## config.mk

```make
export PLATFORM = ihp-sg13g2
export DESIGN_NAME = xoodyak_aead_seq
export DESIGN_NICKNAME = d
export VERILOG_FILES = /design/src/rtl/xoodyak_aead_seq.sv
export SDC_FILE = /design/constraint.sdc
export NUM_CORES = 2
export LEC_CHECK = 0
export ABC_AREA = 0
export BUFFER_PORTS_ARGS = -buffer_cell sg13g2_buf_2
export CELL_PAD_IN_SITES_DETAIL_PLACEMENT = 1
export CELL_PAD_IN_SITES_GLOBAL_PLACEMENT = 1
export CORE_MARGIN = 20
export CORE_UTILIZATION = 45
export CTS_BUF_LIST = sg13g2_buf_2 sg13g2_buf_4 sg13g2_buf_8
export DETAILED_ROUTE_END_ITERATION = 7
export PLACE_DENSITY = 0.84
export SETUP_SLACK_MARGIN = 0.5
export SLEW_MARGIN = 0
export SYNTH_ARGS = -nofsm -noshare
export SYNTH_HDL_FRONTEND = slang
export SYNTH_SLANG_ARGS = --single-unit
```

## constraint.sdc

```tcl
create_clock -name eph1 -period 2.27 [get_ports eph1]
set_input_delay 0.227 -clock eph1 [delete_from_list [all_inputs] [get_ports eph1]]
set_output_delay 0.227 -clock eph1 [all_outputs]
set_load 0.03 [all_outputs]
```

## src/rtl/xoodyak_aead_seq.sv

```systemverilog
// Purpose: sequences one Xoodyak keyed AEAD session (key, nonce, AD, text blocks, tag) around an external Xoodoo core.
// Latency: 3 + n_blocks permutations plus one cycle per Down/Up step; txt_out is valid the cycle after the txt_in handshake.
// Backpressure: txt_in_ready is raised only in CRYPT_IN and the FSM holds txt_out/txt_out_valid until txt_out_ready.
module xoodyak_aead_seq #(
  parameter int MAX_BLOCKS = 4,
  parameter int CNT_W      = $clog2(MAX_BLOCKS + 1),
  parameter int TAG_W      = 128
) (
  input  logic             eph1,
  input  logic             reset,
  input  logic             start,
  input  logic             opmode,
  input  logic [127:0]     key,
  input  logic [127:0]     nonce,
  input  logic [127:0]     assodata,
  input  logic [CNT_W-1:0] n_blocks,
  input  logic [TAG_W-1:0] verification_data,
  input  logic [191:0]     txt_in,
  input  logic             txt_in_valid,
  output logic             txt_in_ready,
  output logic [191:0]     txt_out,
  output logic             txt_out_valid,
  input  logic             txt_out_ready,
  output logic             perm_start,
  output logic [383:0]     perm_state_o,
  input  logic [383:0]     perm_state_i,
  input  logic             perm_done,
  output logic [TAG_W-1:0] authdata,
  output logic             busy,
  output logic             done,
  output logic             verify
);

  typedef enum logic [3:0] {
    S_IDLE, S_KEY, S_NONCE, S_AD, S_CRYPT_UP, S_CRYPT_IN,
    S_CRYPT_OUT, S_TAG, S_PERM_WAIT, S_DONE
  } fsm_t;

  fsm_t             fsm;
  fsm_t             wait_src;   // which Up issued the permutation in flight
  logic [383:0]     st;
  logic             op_lat;
  logic [127:0]     key_lat;
  logic [127:0]     nonce_lat;
  logic [127:0]     ad_lat;
  logic [TAG_W-1:0] vd_lat;
  logic [CNT_W-1:0] n_lat;
  logic [CNT_W-1:0] blk_cnt;

  logic [CNT_W-1:0] n_clamp;
  logic [191:0]     ks_xor;
  logic [191:0]     plain;
  logic             in_fire;
  logic             out_fire;
  logic             last_blk;
  logic [7:0]       up_cu;

  // Down: absorb X, pad byte L with 0x01, and apply the domain byte to byte 47.
  function automatic logic [383:0] down_f(input logic [383:0] s, input logic [383:0] x,
                                          input logic [5:0] len, input logic [7:0] cd);
    logic [383:0] r;
    r = s ^ x;
    r[{len, 3'b000} +: 8] = r[{len, 3'b000} +: 8] ^ 8'h01;
    r[383:376] = r[383:376] ^ cd;
    return r;
  endfunction

  assign n_clamp  = (n_blocks > CNT_W'(MAX_BLOCKS)) ? CNT_W'(MAX_BLOCKS) : n_blocks;
  assign ks_xor   = txt_in ^ st[191:0];
  // The sponge always absorbs plaintext, whichever direction the text flows.
  assign plain    = op_lat ? ks_xor : txt_in;
  assign in_fire  = txt_in_valid && txt_in_ready;
  assign out_fire = txt_out_valid && txt_out_ready;
  assign last_blk = ((blk_cnt + CNT_W'(1)) == n_lat);

  // Up domain byte for the state currently issuing a permutation.
  always_comb begin
    up_cu = 8'h00;
    if (fsm == S_TAG) begin
      up_cu = 8'h40;
    end else if ((fsm == S_CRYPT_UP) && (blk_cnt == '0)) begin
      up_cu = 8'h80;
    end
  end

  // Session FSM with all outputs registered.
  always_ff @(posedge eph1) begin
    if (reset) begin
      fsm           <= S_IDLE;
      wait_src      <= S_IDLE;
      st            <= '0;
      op_lat        <= 1'b0;
      key_lat       <= '0;
      nonce_lat     <= '0;
      ad_lat        <= '0;
      vd_lat        <= '0;
      n_lat         <= '0;
      blk_cnt       <= '0;
      txt_in_ready  <= 1'b0;
      txt_out       <= '0;
      txt_out_valid <= 1'b0;
      perm_start    <= 1'b0;
      perm_state_o  <= '0;
      authdata      <= '0;
      busy          <= 1'b0;
      done          <= 1'b0;
      verify        <= 1'b0;
    end else begin
      perm_start <= 1'b0;
      done       <= 1'b0;
      case (fsm)
        S_IDLE: begin
          if (start) begin
            op_lat    <= opmode;
            key_lat   <= key;
            nonce_lat <= nonce;
            ad_lat    <= assodata;
            vd_lat    <= verification_data;
            n_lat     <= n_clamp;
            st        <= '0;
            blk_cnt   <= '0;
            authdata  <= '0;
            verify    <= 1'b0;
            busy      <= 1'b1;
            fsm       <= S_KEY;
          end
        end
        S_KEY: begin
          st  <= down_f(st, {256'd0, key_lat}, 6'd17, 8'h02);
          fsm <= S_NONCE;
        end
        S_NONCE, S_AD, S_CRYPT_UP, S_TAG: begin
          perm_state_o <= st ^ {up_cu, 376'd0};
          perm_start   <= 1'b1;
          wait_src     <= fsm;
          fsm          <= S_PERM_WAIT;
        end
        S_PERM_WAIT: begin
          if (perm_done) begin
            case (wait_src)
              S_NONCE: begin
                st  <= down_f(perm_state_i, {256'd0, nonce_lat}, 6'd16, 8'h03);
                fsm <= S_AD;
              end
              S_AD: begin
                st  <= down_f(perm_state_i, {256'd0, ad_lat}, 6'd16, 8'h03);
                fsm <= (n_lat == '0) ? S_TAG : S_CRYPT_UP;
              end
              S_CRYPT_UP: begin
                st           <= perm_state_i;
                txt_in_ready <= 1'b1;
                fsm          <= S_CRYPT_IN;
              end
              default: begin
                st       <= perm_state_i;
                authdata <= perm_state_i[TAG_W-1:0];
                verify   <= op_lat ? (perm_state_i[TAG_W-1:0] == vd_lat) : 1'b1;
                done     <= 1'b1;
                busy     <= 1'b0;
                fsm      <= S_DONE;
              end
            endcase
          end
        end
        S_CRYPT_IN: begin
          if (in_fire) begin
            txt_out       <= ks_xor;
            st            <= down_f(st, {192'd0, plain}, 6'd24, 8'h00);
            txt_in_ready  <= 1'b0;
            txt_out_valid <= 1'b1;
            fsm           <= S_CRYPT_OUT;
          end
        end
        S_CRYPT_OUT: begin
          if (out_fire) begin
            txt_out_valid <= 1'b0;
            blk_cnt       <= blk_cnt + CNT_W'(1);
            fsm           <= last_blk ? S_TAG : S_CRYPT_UP;
          end
        end
        S_DONE: begin
          fsm <= S_IDLE;
        end
        default: begin
          fsm <= S_IDLE;
        end
      endcase
    end
  end

endmodule
```

==> results by stage <==
Timing:
- The post-layout minimum cycle time is approximately 2 ns.
- The maximum clock skew at final layout is about 0.033 ns.
- The number of hold-slack violations in the final timing report was 0.
- Setup violations remaining at the end of the flow were counted as 0.
- The worst path uses a little under 90% of the clock period.
- Static timing analysis puts the maximum clock frequency at around 500 MHz.
- The final hold slack is 0.133 ns.
- The count of pins over their slew limit is 0.
- In this run the tightest slew margin relative to its limit is between 70 and 80%.
- The max-fanout violation count came to 1.
- Setup repair after global routing could not meet its margin everywhere.
- The final setup slack of the worst path is approximately 0.26 ns.
- At the pin with the least slew margin, the transition time is 0.549 ns.

Setup path:
- Counting cells, the worst reg-to-reg path comes to 9.
- The worst setup path is captured at a register.
- The terminus of the critical flop-to-flop path is nonce_lat[51].
- The critical path goes through buf_4, nor4_2, and2_2, buf_8, buf_4, buf_1, buf_2, nand2_1, a21oi_1.
- Data on the critical path is required at its endpoint by 2.61 ns.
- The critical path ends at nonce_lat[51].
- Counting stages on the worst path, the most repeated cell is sg13g2_buf_4.
- The worst register-to-register path begins at fsm[3].
- The worst setup path is launched from a register.
- The largest single stage delay on the critical path is 0.33 ns.
- Setup slack on the worst reg-to-reg path comes out at 0.26 ns.
- The logic depth of the worst path, buffers included is 9.
- The maximum fanout count along the critical path is 8.
- The setup path with the least slack is of type register to register.
- Data arrives at the worst endpoint at between 2 and 2.5 ns.
- The sum of buffers and inverters on the critical path is 5.
- The kind of cell adding the most delay to the critical path is buffers and inverters.
- The critical path starts at fsm[3].
- The master of the slowest instance on the critical path is sg13g2_a21oi_1.

Route:
- The number of remaining DRC errors is 0.
- The number of iterations in the first detailed-routing pass is 6.
- Across all layers, the routed design uses between 100k and 150k vias.
- The routed design uses ~280 mm of Metal3 wire.
- The final antenna-violating net count is 0.
- Detailed routing placed a total of between 150 and 200 mm of wire on Metal4.
- In the final routing, the length of wire on Metal2 measures roughly 330 mm.
- The total wire length is 774 mm.
- The initial detailed-routing violation count is around 14000.
- After detailed routing, the average wire length per cell comes to 54.3 um.
- The via density per instance is approximately 7.2.

Logic synthesis:
- The count of unique library cells instantiated by Yosys is 37.
- The most numerous cell in the Yosys netlist is sg13g2_nand2_1.
- After synthesis, the largest area contributor takes up between 50% and 60% of total cell area.
- Synthesis handed over a netlist of a little over 9000 instances.
- The share of the Yosys chip area taken by registers is a little over half.
- The cell area after technology mapping is roughly 0.15 sq mm.
- The number of warnings issued by yosys is 1.
- The mean instance size in the synthesized netlist is 16.3 sq um.
- The commonest cells after synthesis are 2520 x sg13g2_nand2_1, 1621 x sg13g2_dfrbpq_1, 1409 x sg13g2_a21oi_1.
- The flip-flop and latch count after synthesis is 1621.
- For this run, the leading register cell type out of synthesis is sg13g2_dfrbpq_1.
- Summed over all instances, the cell type with the most area after synthesis is sg13g2_dfrbpq_1.
- By area the synthesized netlist is led by sg13g2_dfrbpq_1 53%, sg13g2_nand2_1 12%, sg13g2_a21oi_1 8.5%.

Die:
- The die covers approximately 0.38 sq mm.
- Measured along the y axis, the die boundary spans between 600 and 700 um.
- The core region area is 0.333 sq mm.
- The die extent in x is 619 um.
- Pin placement for this block handled 1808 I/O pins.
- The initialized floorplan defines ~150 standard-cell rows.
- The effective utilization at floorplan is 45.4%.
- The flow inserted 0 tap cells.

Place:
- The number of placed instances, taps included, is ~13000.
- OpenSTA, run right after detailed placement, puts the worst setup slack at -0.0435 ns.
- The count of buffers from port buffering is approximately 1800.
- The half-perimeter wire length after placement is approximately 470 mm.
- At the end of routability-driven placement, the weighted congestion stood at slightly below 0.7.

Power:
- Power comes to roughly 96000 uW.
- Per report_power, the clock group accounts for 18.7% of the total.
- In this run the power spent charging and discharging nets is approximately 33000 uW.
- Dividing total power by cell area gives a power density of ~470 mW/mm^2.
- The internal power of the cells totals about 63000 uW.
- The total leakage power is 7.74 uW.
- Of the total power, combinational logic draws 32.9%.
- The power share of the sequential group is approximately half.
- The peak supply drop is between 20 and 30 mV.
- Net switching is between 30% and 40% of the power.

Clocking:
- The H-tree depth is 5.
- The tree is rooted in a sg13g2_buf_8.
- Clock-pin slew was measured on the worst setup and hold paths at about 0.060 ns.
- TritonCTS built the clock tree.
- The clock latency of the later-clocked register in the worst-skew pair is approximately 0.57 ns.
- The maximum number of buffers from clock root to sink is 4.
- The clock sink total is between 1500 and 2000.
- TritonCTS created between 200 and 300 clock buffers.

Layout:
- The share of cells above drive strength 1 is roughly a fifth.
- The core occupancy in the finished layout is 61.2%.
- The area growth from synthesis to layout is 34.9%.
- After the last flow step, the layout net total stands at between 15000 and 20000.
- The finished layout holds approximately 14000 standard cells, fillers aside.

Global route:
- The initial antenna violation count is 48.
- The global-route wire length before repair is roughly 940 mm.
- For this run, the total global-route usage over all layers was measured as between 20% and 30%.
- For this run the aggregate overflow at the end of global routing stands at 0.
- The pin count of the biggest net entering global routing is 17.
- The number of global-route vias before repair came to about 90000.

Min path:
- Along the worst hold path, the cell count comes to 5.
- The type of the tightest min-delay check is input port to register.

Status:
- The checks that failed: fanout limit.
- The run finished, with violations left.

Run:
- Across the run, the number of max-cap violations was 0.
## how the worst min path moves through the flow
| stage | endpoint | slack, ns | startpoint |
|---|---|---|---|
| after floorplan | wait_src[3] | 0.27 | wait_src[3] |
| after global placement | wait_src[3] | 0.28 | wait_src[3] |
| after detailed placement | st[318] | 0.29 | st[318] |
| after CTS | fsm[2] | 0.006 | start |
| after global routing | key_lat[10] | 0.02 | reset |
| final | fsm[2] | 0.13 | start |
## power by group through the flow
stage | logic [uW] | registers [uW] | clock network (uW)
after global placement | 23400 | 46200 | 0
after detailed placement | 24300 | 46300 | 0
after floorplan | 18300 | 45500 | 0
after CTS | 26200 | 45900 | 16300
final | 31700 | 46500 | 18000
after global routing | 32800 | 46600 | 18400
## worst min-delay path, delay by kind of cell
kind / cells / cell delay (ns)
buffers and inverters: 2 / 0.13
and+or+nand+nor: 1 / 0.04
AOI/OAI and AO/OA: 2 / 0.24
## area by class of cell
cell class,count,area (sq um)
clock buffer,266,6270
clock inverter,3,29.0
sequential,1621,79400
antenna,35,191
tie,1621,11800
timing repair buffer,4151,45900
multi-input combinational,6442,59500
fill,22000,129000
inverter,114,626
## registers in the layout (all words and copies together), names as in the netlist, 128 cells and up
register,count
st,384
perm_state_o,384
key_lat,128
ad_lat,128
authdata,128
txt_out,192
nonce_lat,128
vd_lat,128
## through the flow
stage / TNS (ns) / cell area [sq um]
after floorplan: 0 / 163000
after global placement: -1.16 / 177000
after detailed placement: -0.332 / 177000
after CTS: 0 / 202000
after global routing: 0 / 204000
final: 0 / 204000
## layout by cell type, fill, tap and decap left out, types with 14 or more instances in the layout
| master | Yosys | routed |
|---|---|---|
| sg13g2_nor2_2 | 1 | 28 |
| sg13g2_a221oi_1 | 170 | 170 |
| sg13g2_nor4_1 | 21 | 20 |
| sg13g2_dlygate4sd3_1 | 0 | 1094 |
| sg13g2_nand2_2 | 3 | 22 |
| sg13g2_nand2b_1 | 81 | 81 |
| sg13g2_antennanp | 0 | 35 |
| sg13g2_nand2_1 | 2520 | 2501 |
| sg13g2_mux2_1 | 130 | 128 |
| sg13g2_tiehi | 1 | 1621 |
| sg13g2_buf_8 | 69 | 336 |
| sg13g2_nor3_2 | 60 | 61 |
| sg13g2_buf_2 | 292 | 2070 |
| sg13g2_nor2_1 | 352 | 325 |
| sg13g2_nor3_1 | 15 | 14 |
| sg13g2_xor2_1 | 134 | 134 |
| sg13g2_inv_1 | 112 | 113 |
| sg13g2_nand4_1 | 22 | 22 |
| sg13g2_o21ai_1 | 569 | 569 |
| sg13g2_xnor2_1 | 382 | 382 |
| sg13g2_a22oi_1 | 133 | 133 |
| sg13g2_nand3_1 | 402 | 402 |
| sg13g2_a21oi_2 | 3 | 54 |
| sg13g2_buf_4 | 121 | 106 |
| sg13g2_a21oi_1 | 1409 | 1358 |
| sg13g2_buf_1 | 569 | 806 |
| sg13g2_dfrbpq_1 | 1621 | 1615 |
## per-layer routing
| layer | global-route usage [%] | share of wire (%) |
|---|---|---|
| Metal3 | 30.9 | 37 |
| Metal2 | 53.2 | 43 |
| Metal4 | 8.25 | 20 |
| Metal5 | 0.218 | 1.1 |
## logic make-up (layout without fill, tap and decap cells)
| group | count (synthesis) | count (layout) | synth area share (%) |
|---|---|---|---|
| buf+inv | 1204 | 4534 | 8.32 |
| xor+xnor | 516 | 516 | 4.96 |
| mux | 130 | 130 | 1.56 |
| simple gates | 3510 | 3510 | 18.0 |
| compound gates | 2286 | 2286 | 14.5 |
| other cells | 1 | 1656 | 0.00481 |
| flops | 1621 | 1621 | 52.6 |
## repair_timing
action | in CTS | in global routing
pin swaps | 11 | 51
setup buffers | 23 | 39
setup endpoints to repair | 1255 | 1105
hold buffers | 1094 | 0
hold endpoints to repair | 1201 | 0
gates resized for setup | 131 | 387
Power figures use the tool's default switching activity.
